## config.mk

```make
export PLATFORM = asap7
export DESIGN_NAME = crash_course_cpu_gpio
export DESIGN_NICKNAME = d
export VERILOG_FILES = /design/src/rtl/crash_course_cpu_gpio.sv
export SDC_FILE = /design/constraint.sdc
export NUM_CORES = 1
export LEC_CHECK = 0
export ABC_AREA = 1
export BUFFER_PORTS_ARGS = -buffer_cell BUFx2_ASAP7_75t_R
export CORE_MARGIN = 2
export CORE_UTILIZATION = 59
export CORNER = BC
export CTS_CLUSTER_SIZE = 25
export DETAILED_ROUTE_END_ITERATION = 8
export PLACE_DENSITY = 0.82
export SKIP_LAST_GASP = 1
export SLEW_MARGIN = 20
export SYNTH_ARGS = -nofsm -noshare
export SYNTH_HDL_FRONTEND = slang
export SYNTH_SLANG_ARGS = --single-unit
```

## constraint.sdc

```tcl
# times in ps, capacitances in fF
create_clock -name clk -period 250 [get_ports clk]
set_input_delay 50 -clock clk [delete_from_list [all_inputs] [get_ports clk]]
set_output_delay 50 -clock clk [all_outputs]
set_load 2 [all_outputs]
```

## src/rtl/crash_course_cpu_gpio.sv

```systemverilog
// crash_course_cpu_gpio: PORT_COUNT x DATA_WIDTH GPIO (IN/OUT/DIR/PEND per port at addr {port,sel}); io_in synchronized, rising edges latch W1C PEND, irq = registered OR of PEND; clk_en&&system_enabled gate all non-reset updates
module crash_course_cpu_gpio #(
  parameter int DATA_WIDTH = 8,
  parameter int PORT_COUNT = 4,
  parameter int SYNC_STAGES = 2,
  localparam int ADDR_WIDTH = $clog2(PORT_COUNT) + 2
) (
  input  logic                             clk,
  input  logic                             sync_rst_n,
  input  logic                             clk_en,
  input  logic                             system_enabled,
  input  logic [PORT_COUNT*DATA_WIDTH-1:0] io_in,
  output logic [PORT_COUNT*DATA_WIDTH-1:0] io_out,
  output logic [PORT_COUNT*DATA_WIDTH-1:0] io_oe,
  input  logic [ADDR_WIDTH-1:0]            reg_addr,
  output logic [DATA_WIDTH-1:0]            reg_read_data,
  input  logic [DATA_WIDTH-1:0]            reg_write_data,
  input  logic                             reg_write_enable,
  output logic                             irq
);
  localparam int N = PORT_COUNT * DATA_WIDTH;
  logic en;
  logic [31:0] pi;
  logic [1:0] sel;
  logic [N-1:0] sync_q [SYNC_STAGES];
  logic [N-1:0] in_q, prev_q, pend_q, out_n, dir_n, clr;
  assign en = clk_en & system_enabled;
  assign pi = 32'(reg_addr >> 2);
  assign sel = reg_addr[1:0];
  assign in_q = sync_q[SYNC_STAGES-1];
  always_comb begin
    out_n = io_out;
    dir_n = io_oe;
    clr = '0;
    if (reg_write_enable && pi < PORT_COUNT) begin
      if (sel == 2'd1) out_n[pi*DATA_WIDTH +: DATA_WIDTH] = reg_write_data;
      if (sel == 2'd2) dir_n[pi*DATA_WIDTH +: DATA_WIDTH] = reg_write_data;
      if (sel == 2'd3) clr[pi*DATA_WIDTH +: DATA_WIDTH] = reg_write_data;
    end
  end
  always_comb begin
    reg_read_data = '0;
    if (pi < PORT_COUNT)
      reg_read_data = sel == 2'd0 ? in_q[pi*DATA_WIDTH +: DATA_WIDTH] :
                      sel == 2'd1 ? io_out[pi*DATA_WIDTH +: DATA_WIDTH] :
                      sel == 2'd2 ? io_oe[pi*DATA_WIDTH +: DATA_WIDTH] :
                                    pend_q[pi*DATA_WIDTH +: DATA_WIDTH];
  end
  // new edges are OR'd in after the W1C mask so a same-cycle set survives the clear
  always_ff @(posedge clk) begin
    if (!sync_rst_n) begin
      for (int i = 0; i < SYNC_STAGES; i++) sync_q[i] <= '0;
      prev_q <= '0;
      pend_q <= '0;
      io_out <= '0;
      io_oe <= '0;
      irq <= 1'b0;
    end else if (en) begin
      sync_q[0] <= io_in;
      for (int i = 1; i < SYNC_STAGES; i++) sync_q[i] <= sync_q[i-1];
      prev_q <= in_q;
      pend_q <= (pend_q & ~clr) | (in_q & ~prev_q);
      io_out <= out_n;
      io_oe <= dir_n;
      irq <= |pend_q;
    end
  end
endmodule

```

# Yosys cells after proc, flatten, opt, wreduce, memory -nomap -nowiden
# Memories as Yosys holds them, arrays and structs flattened.
# Cells that the tools add are included.
[word_totals] mem_bits_ro=0 elab_cells=45 ff_bits=129 ramBits=64 latchBits=0 n_memories=1
[memory_table] memory="sync_q" depth=2 width=32 rd=2 rd_clocked_by_memory_dff=0 wr=2 line_no="25" text="logic [N-1:0] sync_q [SYNC_STAGES];"
[classes] n_mux=14 n_lt_le_gt_ge=1 reduce_logical=5 addsub=1 n_eq_ne=3 div=0 n_bitwise=9 shifts=6 mul=0
[op_table] operator="$mux 32" n=4
[op_table] operator="$shiftx 32x6->8" n=4
[op_table] operator="$and 32x32->32" n=3
[op_table] operator="$bwmux 32" n=2
[op_table] operator="$not 32->32" n=2
[op_table] operator="$neg 5->34" n=1
[op_table] operator="$shift 8x34->32 const A" n=1
[op_table] operator="$shiftx 8x34->32" n=1
[op_table] operator="$mux 8" n=4
[op_table] operator="$or 32x32->32" n=1
[op_table] operator="$reduce_or 32->1" n=1
[op_table] operator="$reduce_and 3->1" n=2
[op_table] operator="$eq 2x2->1 const B" n=2
[op_table] operator="$mux 1" n=4
[op_table] operator="$lt 2x3->1 const B" n=1
[op_table] operator="$eq 2x1->1 const B" n=1
[op_table] operator="$logic_not 2->1" n=1
[op_table] operator="$or 1x1->1" n=2
[op_table] operator="$and 1x1->1" n=1
[op_table] operator="$logic_and 1x1->1" n=1

# Depth between registers and ports, before layout
# Gate-level depths: netlist (run 1).
[logic_depth] ltp_word=8 depth_mapped=9 depth_no_buf=7

# Least setup slack after synthesis (run 1)
# OpenSTA, ideal clock, no wires.
[synth_timing] kind="input -> output" from="input reg_addr[2]" to="output reg_read_data[1]" path_slack_ps=27.7 t_arrival_ps=172.3 required_time_ps=200.0 stages=9 path_cell_list="BUFx6f INVx3 NAND2x1 BUFx3 NOR2x1 NOR2x1 AOI21x1 NOR2x1 OAI21x1"
[synth_via] elab_chain_len=5 word_cells_on_any_way=9 classes_between="1 x order compare; 4 x shift; 4 x mux"
[synth_rtl] item="from (decl)" line_no="15" text="input logic [ADDR_WIDTH-1:0] reg_addr,"
[synth_rtl] item="$shiftx 32x6->8, on equally long branches" line_no="47, 46"
[synth_rtl] item="$mux 8" line_no="46" text="sel == 2'd2 ? io_oe[pi*DATA_WIDTH +: DATA_WIDTH] :"
[synth_rtl] item="$mux 8" line_no="45" text="sel == 2'd1 ? io_out[pi*DATA_WIDTH +: DATA_WIDTH] :"
[synth_rtl] item="$mux 8" line_no="44" text="reg_read_data = sel == 2'd0 ? in_q[pi*DATA_WIDTH +: DATA_WIDTH] :"
[synth_rtl] item="$mux 8 *" line_no="43" text="if (pi < PORT_COUNT)"
[synth_rtl] item="to (decl)" line_no="16" text="output logic [DATA_WIDTH-1:0] reg_read_data,"
# Every way passes the cells marked *; elsewhere a longest branch is shown, timed or not.

# Final worst setup path (run 1)
[layout_timing] from="input reg_addr[1]" to="output reg_read_data[3]"
[layout_via] elab_chain_len=5 word_cells_on_any_way=7 classes_between="2 x eq/ne; 4 x mux; 1 x reduce/logical"
[layout_rtl] item="$eq 2x2->1" line_no="46"
[layout_rtl] item="$mux 8" line_no="46"
[layout_rtl] item="$mux 8" line_no="45"
[layout_rtl] item="$mux 8 *" line_no="44"
[layout_rtl] item="$mux 8 *" line_no="43"
# Marked as above.

==> flow_summary.ini, run 1 <==
[timing]
timing_worst_slew_pin_value_ps = 235
achievable-frequency_mhz = 4100
maxSlewHeadroom = 0.266
layout_min_cycle_time_ps = 244
rsz0062_at_grt = yes
maxSlewViolCount = 0
timing_hold_violations_final = 0
post-route-period-util = 0.976
postLayoutSetupSlackWorst_ps = 6.07
setup_viol = 0
fin_skew_ps = 4.67

[routing]
ant_nets = 0
wl_m4_um = 325
detail_route.iter0.violations = 230
via_count = 10166
drt_pre_antenna_iters = 4
drt-m2-wl_mm = 1.26
routed_wl_mm = 3.21
wl_m3_mm = 1.55
drt-vias-per-instance = 7.34
drt-wirelength-per-cell_um = 2.32
remaining_drcs = 0

[grt]
first_pass_grt_wire_length_mm = 4.97
grt_max_degree = 76
number_of_global_route_vias_before_repair = 9164
grt_overflow = 0
groute.usage.overall = 0.100

[finish]
post_layout_util = 0.697
multi_input_comb_area_um2 = 71.2
area.sequential_um2 = 56.3
stdcell_area_um2 = 163
layout.cells.most_common = INVx1
drive_above_1_share = 0.233
total_inserted_antenna_cells = 0
most-common-layout-cells = 206 x INVx1, 191 x DFFHQNx1, 151 x BUFx2, 117 x AOI21x1, 105 x NOR2x1
post_layout_nonfiller_instances = 1385
n_fill_cell = 1211
final_nets = 1310
flow.area_growth_from_synthesis_pct = 14.2

[setup_path]
worst_setup_start_kind = input pin
worstPathMaxFanout = 7
worst-path-buf-inv = 3
worstPathCellList = BUFx2 -> NOR2x1 -> INVx1 -> AOI21x1 -> NOR2x1 -> NAND2x1 -> BUFx2
cp_data_required_time_ps = 200
worst_setup_path_end_kind = primary output
path_class = in -> out
arrival_ps = 194
critical-path-max-stage-delay_ps = 32
cpLargestDelayFamily = buffers and inverters
critPathSlowestCell = INVx1

[clock_tree]
tritoncts_buffers = 17
cts_root_buf = BUFx4
tritoncts = done
clock_path_buffers = 2
cts-htree-levels = 4
cts_num_sinks = 193
clk_pin_slew_worst_paths_ps = 17
clock_latency_ps = 65

[synth]
synth.cell_area_um2 = 143
synthesized_flop_and_latch_total = 193
synth_cells = 1120
avgSynthCellArea_um2 = 0.127
synth_seq_area_share = 0.395
postSynthNetCount = 1169
count_of_unique_library_cells_instantiated_by_yosys = 25
synthesis.yosys.warnings = 1

[floorplan]
fp-row-count = 56
die_area_um2 = 382
die-width_um = 19.5
die_h_um = 19.5
initial_util = 0.610
core_region_area_um2 = 234
ios = 122

[placed_design]
numPortBuffers = 121
detailedPlace.worstSlack_ps = 2.26
place.gp.congestion = 0.568
placed_cells = 1318
detailedPlacementHpwl_mm = 2.40
postPlaceCellArea_um2 = 153

[hold_path]
hp-class = in -> reg

[power]
vdd_drop_max_uv = 6570
power_per_cell_area_mw_per_mm2 = 15200
totalPowerFinal_mw = 2.47
total_leakage_power_nw = 99.9

[job]
total_of_max_cap_violations = 0

[run_status]
outcome = complete, no violations
repair_timing:
item	in CTS	in global routing
hold buffers	32	0
hold endpoints to repair	32	0
setup endpoints to repair	0	8
setup buffers	0	4
resized for setup	0	10
final cells by class:
type	count	share of cell area
sequential	193	0.346
timing repair buffer	191	0.0961
clock inverter	11	0.0137
tap	112	0.0201
inverter	215	0.0589
clock buffer	20	0.0275
multi-input combinational	643	0.438
registers in the layout, summed over array words and instances, names as in the netlist:
register and count:
sync_q 64, io_oe 32, io_out 32, pend_q 32
prev_q 32, irq 1
cell families (layout without fill, tap and decap cells):
kind of cell	Yosys count	after routing	share of synthesized area
flops	193	193	0.395
buf+inv	284	437	0.107
compound gates	321	321	0.280
simple gates	322	322	0.218
power breakdown:
group / switching (mW) / internal [mW]
combinational: 0.157 / 0.0798
clock: 0.490 / 0.550
sequential: 0.00837 / 1.19
metal layers:
| metal | GRT usage | part of all wire |
|---|---|---|
| M2 | 0.236 | 0.39 |
| M3 | 0.201 | 0.48 |
| M4 | 0.0300 | 0.10 |
| M5 | 0.0195 | 0.023 |
| M6 | 0 | 0 |
| M7 | 0 | 0 |
synth_stat cells:
cell type  instances  area share
AND2x2            22       0.014
AND2x4             6      0.0061
AND3x1            11      0.0068
AO22x1            96       0.088
AOI21x1          117       0.096
AOI22x1           42       0.043
BUFx2             55       0.028
BUFx3              5      0.0031
BUFx4f             2      0.0016
BUFx5              2      0.0016
BUFx6f             5      0.0051
DFFHQNx1         193        0.39
INVx1            207       0.064
INVx2              5      0.0020
INVx3              3      0.0015
NAND2x1           89       0.055
NAND2x2           12       0.012
NAND3x1            4      0.0045
NOR2x1           106       0.065
NOR2x2            11       0.011
NOR3x1             1      0.0011
OA21x2            10      0.0072
OAI21x1           55       0.045
OAI22x1            1      0.0010
OR4x1             60       0.043
worst register-to-register path, delay by kind of cell (launching register included):
| family | cells | stage delay [ps] |
|---|---|---|
| and+or+nand+nor | 5 | 68 |
| DFF | 1 | 53 |
| AOI/OAI and AO/OA | 1 | 10 |
metrics by stage:
step                      setup TNS [ps]  hold slack, ps
after floorplan                        0            41.8
after global placement                 0            42.6
after detailed placement               0            43.0
after CTS                              0            2.13
after global routing               -1.02           0.833
final                                  0            3.94
path summary, 6_finish.rpt:
check | cells after the start | endpoint | slack [ps] | from
min reg2reg | 2 | sync_q[0][53] | 43 | sync_q[0][21]
max | 7 | reg_read_data[3] | 6 | reg_addr[1]
max reg2reg | 6 | irq | 110 | pend_q[4]
min | 3 | io_out[21] | 4 | reg_write_data[5]
Power figures use the tool's default switching activity.
==> run 2: changes to the inputs <==
--- a/config.mk
+++ b/config.mk
@@ -6,6 +6,7 @@
 export NUM_CORES = 1
 export LEC_CHECK = 0
 export ABC_AREA = 1
+export ABC_CLOCK_PERIOD_IN_PS = 260
 export BUFFER_PORTS_ARGS = -buffer_cell BUFx2_ASAP7_75t_R
 export CORE_MARGIN = 2
 export CORE_UTILIZATION = 59
==> constraint.sdc (replaced) <==
# times in ps, capacitances in fF
create_clock -name clk -period 260 [get_ports clk]
set_input_delay 52 -clock clk [delete_from_list [all_inputs] [get_ports clk]]
set_output_delay 52 -clock clk [all_outputs]
set_load 2 [all_outputs]
==> flow_summary.ini, run 2 (synthesized netlist as in run 1, its figures left out) <==
[setup_path]
cp-startpoint = reg_addr[3]
cpMostUsedCell = BUFx2
critPathSlowestCell = BUFx3
r2r_slack_ps = 118
worstPathCellList = BUFx2 -> BUFx3 -> NOR2x2 -> BUFx6f -> AOI22x1 -> AOI21x1 -> NOR2x1 -> NAND2x1 -> BUFx2
arrival_ps = 204
worstSetupEndpoint = reg_read_data[3]
reg2regPathDepth = 6
cp_data_required_time_ps = 208
cpLargestDelayFamily = buffers and inverters
worst_setup_start_kind = input pin
cp_num_cells = 9
worst_setup_path_end_kind = primary output
worstPathMaxFanout = 19
critical-path-max-stage-delay_ps = 23
critical_path.reg2reg.endpoint = irq
path_class = in -> out
worst_r2r_startpoint = pend_q[4]
worst-path-buf-inv = 4

[power]
switching_share = 0.259
p_clk_frac = 0.435
netSwitchingPower_mw = 0.626
totalPowerFinal_mw = 2.42
vdd_drop_max_uv = 6720
p_int_mw = 1.79
power_per_cell_area_mw_per_mm2 = 15000
seq_power_share = 0.475
combinationalPowerShare = 0.090
total_leakage_power_nw = 98.6

[clock_tree]
clk_pin_slew_worst_paths_ps = 15
cts_num_sinks = 193
postCtsSetupBuffers = 0
tritoncts = done
cts-htree-levels = 4
clock_path_buffers = 2
clock_latency_ps = 64
cts_root_buf = BUFx4
tritoncts_buffers = 17

[placed_design]
placed_cells = 1314
place.gp.congestion = 0.583
detailedPlacementHpwl_mm = 2.43
numPortBuffers = 121
postPlaceCellArea_um2 = 152
detailedPlace.worstSlack_ps = 9.12

[routing]
drt_pre_antenna_iters = 4
drt-vias-per-instance = 7.27
routed_wl_mm = 3.21
remaining_drcs = 0
via_count = 10016
ant_nets = 0
drt-wirelength-per-cell_um = 2.33
detail_route.iter0.violations = 289

[timing]
rsz0062_at_grt = no
maxSlewHeadroom = 0.228
timing_hold_violations_final = 0
timing.setup.tns_ps = 0
timing_worst_slew_pin_value_ps = 247
fin_skew_ps = 4.40
achievable-frequency_mhz = 3900
postLayoutSetupSlackWorst_ps = 3.83
hold_slack_ps = 6.00
maxSlewViolCount = 0
post-route-period-util = 0.985
layout_min_cycle_time_ps = 256
setup_viol = 0

[finish]
most-common-layout-cells = 206 x INVx1, 193 x DFFHQNx1, 154 x BUFx2, 117 x AOI21x1, 105 x NOR2x1
total_inserted_antenna_cells = 0
drive_above_1_share = 0.226
n_fill_cell = 1142
post_layout_nonfiller_instances = 1378
layout.cells.most_common = INVx1
final_nets = 1302
stdcell_area_um2 = 162
post_layout_util = 0.693
flip_flop_count_of_the_largest_register_all_copies_and_words_added = 64
flow.area_growth_from_synthesis_pct = 13.5
registers.top_by_ff_count = sync_q

[grt]
most_crowded_layer_gr = M2
groute.usage.overall = 0.101
number_of_global_route_vias_before_repair = 9050
grt_util_m4 = 0.0332
m3_grt_util = 0.197
gr-usage-m2 = 0.231
grt_overflow = 0
grt_max_degree = 76
first_pass_grt_wire_length_mm = 4.99

[floorplan]
ios = 122
initial_util = 0.610
fp-row-count = 56
die_h_um = 19.5
die_area_um2 = 382
die-width_um = 19.5
core_region_area_um2 = 234

[job]
total_of_max_cap_violations = 0

[hold_path]
hp-class = in -> reg

[run_status]
outcome = complete, no violations
run 2: changes by cell type in the layout (fill, tap and decap cells not counted), sizes merged:
cell,delta
CKINVDC,+1
BUF,-5
INV,-3
run 2: how the worst min path moves through the flow:
stage | slack (ps) | cells past startpoint | to | from
final | 6 | 3 | io_out[21] | reg_write_data[5]
after global routing | 5 | 3 | io_out[21] | reg_write_data[5]
after CTS | 5 | 3 | io_out[21] | reg_write_data[5]
after global placement | 43 | 2 | sync_q[0][12] | sync_q[0][12]
after detailed placement | 43 | 2 | sync_q[0][12] | sync_q[0][12]
after floorplan | 42 | 2 | sync_q[0][0] | sync_q[0][0]
run 2: timing repair:
action,CTS,global route
setup endpoints to repair,0,0
hold endpoints to repair,32,0
hold buffers,32,0
resized for setup,0,0
run 2: worst reg2reg max path, stage delays in order (launching register included):
cell	delay (ps)
DFFHQNx1	53
NAND2x1	19
NOR2x1	11
AND2x2	16
NAND2x1	12
OAI21x1	11
NAND2x1	12
run 2: area by class of cell:
class | count | area (um^2) | area share
multi-input combinational | 643 | 71.1 | 0.439
sequential | 193 | 56.3 | 0.348
timing repair buffer | 183 | 14.2 | 0.0880
clock inverter | 9 | 2.30 | 0.0142
tap | 112 | 3.27 | 0.0202
clock buffer | 23 | 5.02 | 0.0310
inverter | 215 | 9.58 | 0.0592
run 2: routing by layer:
layer	routed length, um	vias to the layer above
M1	-	3949
M2	1180	5347
M3	1520	636
M6	0	0
M7	0	-
M5	119	0
M4	386	84
run 2: power groups by stage:
stage                     registers (mW)  clock network (mW)  logic (mW)
after CTS                           1.15                1.06       0.217
after global routing                1.15                1.09       0.227
after detailed placement            1.19                   0       0.206
after global placement              1.19                   0       0.205
after floorplan                     1.19                   0       0.166
final                               1.15                1.05       0.218
==> run 3: changes to the inputs <==
--- a/config.mk
+++ b/config.mk
@@ -5,7 +5,6 @@
 export SDC_FILE = /design/constraint.sdc
 export NUM_CORES = 1
 export LEC_CHECK = 0
-export ABC_AREA = 1
 export ABC_CLOCK_PERIOD_IN_PS = 260
 export BUFFER_PORTS_ARGS = -buffer_cell BUFx2_ASAP7_75t_R
 export CORE_MARGIN = 2
==> flow_summary.ini, run 3 <==
[run_status]
outcome = finished with violations
violations_in_the_final_reports = setup timing

[finish]
most-common-layout-cells = 213 x NAND2x1, 208 x OA211x2, 193 x DFFHQNx1, 113 x BUFx2, 110 x INVx1
post_layout_nonfiller_instances = 1209
registers.top_by_ff_count = sync_q
layout.cells.most_common = NAND2x1
flip_flop_count_of_the_largest_register_all_copies_and_words_added = 64
stdcell_area_um2 = 145
total_inserted_antenna_cells = 0
final_nets = 1137
flow.area_growth_from_synthesis_pct = 10.2
post_layout_util = 0.671
drive_above_1_share = 0.413

[setup_path]
r2r_slack_ps = 83
critical-path-max-stage-delay_ps = 45
cp_data_required_time_ps = 208
critPathSlowestCell = DFFHQNx1
worst_setup_start_kind = flop
critical_path.reg2reg.endpoint = irq
path_class = reg -> out
worst_setup_path_end_kind = primary output
worstPathMaxFanout = 2
worstPathCellList = NAND2x1 -> OA211x2 -> OR3x1 -> OA22x2 -> AND3x1 -> BUFx3
cpLargestDelayFamily = compound AO/OA/AOI/OAI gates
reg2regPathDepth = 5
worst_r2r_startpoint = pend_q[6]
worst-path-buf-inv = 1
arrival_ps = 211

[grt]
most_crowded_layer_gr = M2
gr-usage-m2 = 0.225
grt_util_m4 = 0.0344
first_pass_grt_wire_length_mm = 4.35
grt_overflow = 0
groute.usage.overall = 0.0934
number_of_global_route_vias_before_repair = 7929
m3_grt_util = 0.169
grt_max_degree = 94

[routing]
routed_wl_mm = 2.91
drt_pre_antenna_iters = 4
ant_nets = 0
detail_route.iter0.violations = 359
drt-vias-per-instance = 7.84
remaining_drcs = 0
drt-wirelength-per-cell_um = 2.41
via_count = 9483

[floorplan]
ios = 122
fp-row-count = 54
die_h_um = 18.9
die-width_um = 18.9
die_area_um2 = 359
core_region_area_um2 = 217
initial_util = 0.609

[placed_design]
postPlaceCellArea_um2 = 138
detailedPlace.worstSlack_ps = 9.00
place.gp.congestion = 0.609
detailedPlacementHpwl_mm = 2.07
numPortBuffers = 121
placed_cells = 1160

[synth]
synthesized_flop_and_latch_total = 193
yosys.cell_count.top_type = NAND2x1
synthesis.yosys.warnings = 1
netlist.top_cell.by_area = DFFHQNx1
synth_seq_area_share = 0.427
count_of_unique_library_cells_instantiated_by_yosys = 24
synth_flop_type = DFFHQNx1
synth.cell_area_um2 = 132
avgSynthCellArea_um2 = 0.131
synth_async_sr_flop_share = 0
synth_top_area_frac = 0.427
synth_cells = 1005
synth.cells.most_frequent = 214 x NAND2x1, 208 x OA211x2, 193 x DFFHQNx1, 111 x INVx1, 69 x BUFx2
post_synth_main_area_contributors = DFFHQNx1 43%, OA211x2 18%, NAND2x1 14%
postSynthNetCount = 1054

[timing]
layout_min_cycle_time_ps = 263
post-route-period-util = 1.01
maxSlewViolCount = 0
timing_worst_slew_pin_value_ps = 153
setup_viol = 1
timing_hold_violations_final = 0
hold_slack_ps = 3.05
maxSlewHeadroom = 0.523
rsz0062_at_grt = yes
achievable-frequency_mhz = 3800
fin_skew_ps = 8.58
timing.setup.tns_ps = -2.92
postLayoutSetupSlackWorst_ps = -2.92

[clock_tree]
postCtsHoldBufs = 0
tritoncts_buffers = 17
clock_latency_ps = 67
clk_pin_slew_worst_paths_ps = 16
cts_root_buf = BUFx4
cts_num_sinks = 193
cts-htree-levels = 4
clock_path_buffers = 2
tritoncts = done

[hold_path]
hold_path.startpoint = io_in[15]
worstHoldPathCells = 2
hp-class = in -> reg
worstHoldEndpoint = sync_q[0][15]

[job]
total_of_max_cap_violations = 0

[power]
vdd_drop_max_uv = 7440
switching_share = 0.263
total_leakage_power_nw = 95.6
p_clk_frac = 0.383
combinationalPowerShare = 0.123
totalPowerFinal_mw = 2.46
seq_power_share = 0.494
p_int_mw = 1.81
netSwitchingPower_mw = 0.647
power_per_cell_area_mw_per_mm2 = 16900
[run 3: changes by cell type after synthesis, moves of 42 or more]
cell | previous run | this run
NOR2x1 | 106 | 0
OR4x1 | 60 | 7
AOI21x1 | 117 | 34
AO22x1 | 96 | 0
OAI21x1 | 55 | 0
OA211x2 | 0 | 208
AOI22x1 | 42 | 0
NAND2x1 | 89 | 214
INVx1 | 207 | 111
[run 3: cell type report]
class	instances	area [um^2]
clock buffer	21	4.23
clock inverter	11	1.56
fill	1124	71.3
inverter	112	4.94
multi-input combinational	603	62.0
sequential	193	56.3
tap	108	3.15
timing repair buffer	161	13.0
[run 3: what timing repair did]
item                       4_1_cts  5_1_grt
pin swaps                        4        9
setup endpoints to repair        2        8
setup buffers                    1       16
cloned                           0        0
resized for setup                1        8
[run 3: how the worst max path moves through the flow]
stage / start / end / slack, ps / cells past startpoint
finish: sync_q[0][60] / reg_read_data[4] / -3 / 6
global route: sync_q[0][60] / reg_read_data[4] / -10 / 6
CTS: sync_q[0][60] / reg_read_data[4] / -3 / 6
detailed placement: reg_addr[3] / reg_read_data[2] / 9 / 8
global placement: reg_addr[3] / reg_read_data[2] / 9 / 8
floorplan: reg_addr[3] / reg_read_data[0] / 32 / 7
[run 3: metal layers]
| metal | up-vias | wire, um |
|---|---|---|
| M2 | 5019 | 1110 |
| M6 | 0 | 0 |
| M7 | - | 0 |
| M4 | 105 | 379 |
| M1 | 3624 | - |
| M3 | 735 | 1300 |
| M5 | 0 | 121 |
[run 3: power groups by stage]
stage | combinational [mW] | sequential, mW | clock [mW]
final | 0.303 | 1.21 | 0.942
after detailed placement | 0.293 | 1.25 | 0
after floorplan | 0.246 | 1.24 | 0
after global placement | 0.292 | 1.25 | 0
after global routing | 0.314 | 1.21 | 0.975
after CTS | 0.294 | 1.21 | 0.942
[run 3: logic make-up (layout without fill, tap and decap cells)]
kind of cell           Yosys count  after routing  share of synthesized area
flip-flops                     193            193                      0.427
AO/OA/AOI/OAI                  302            302                      0.267
AND/OR/NAND/NOR                301            301                      0.204
buffers and inverters          209            305                      0.103
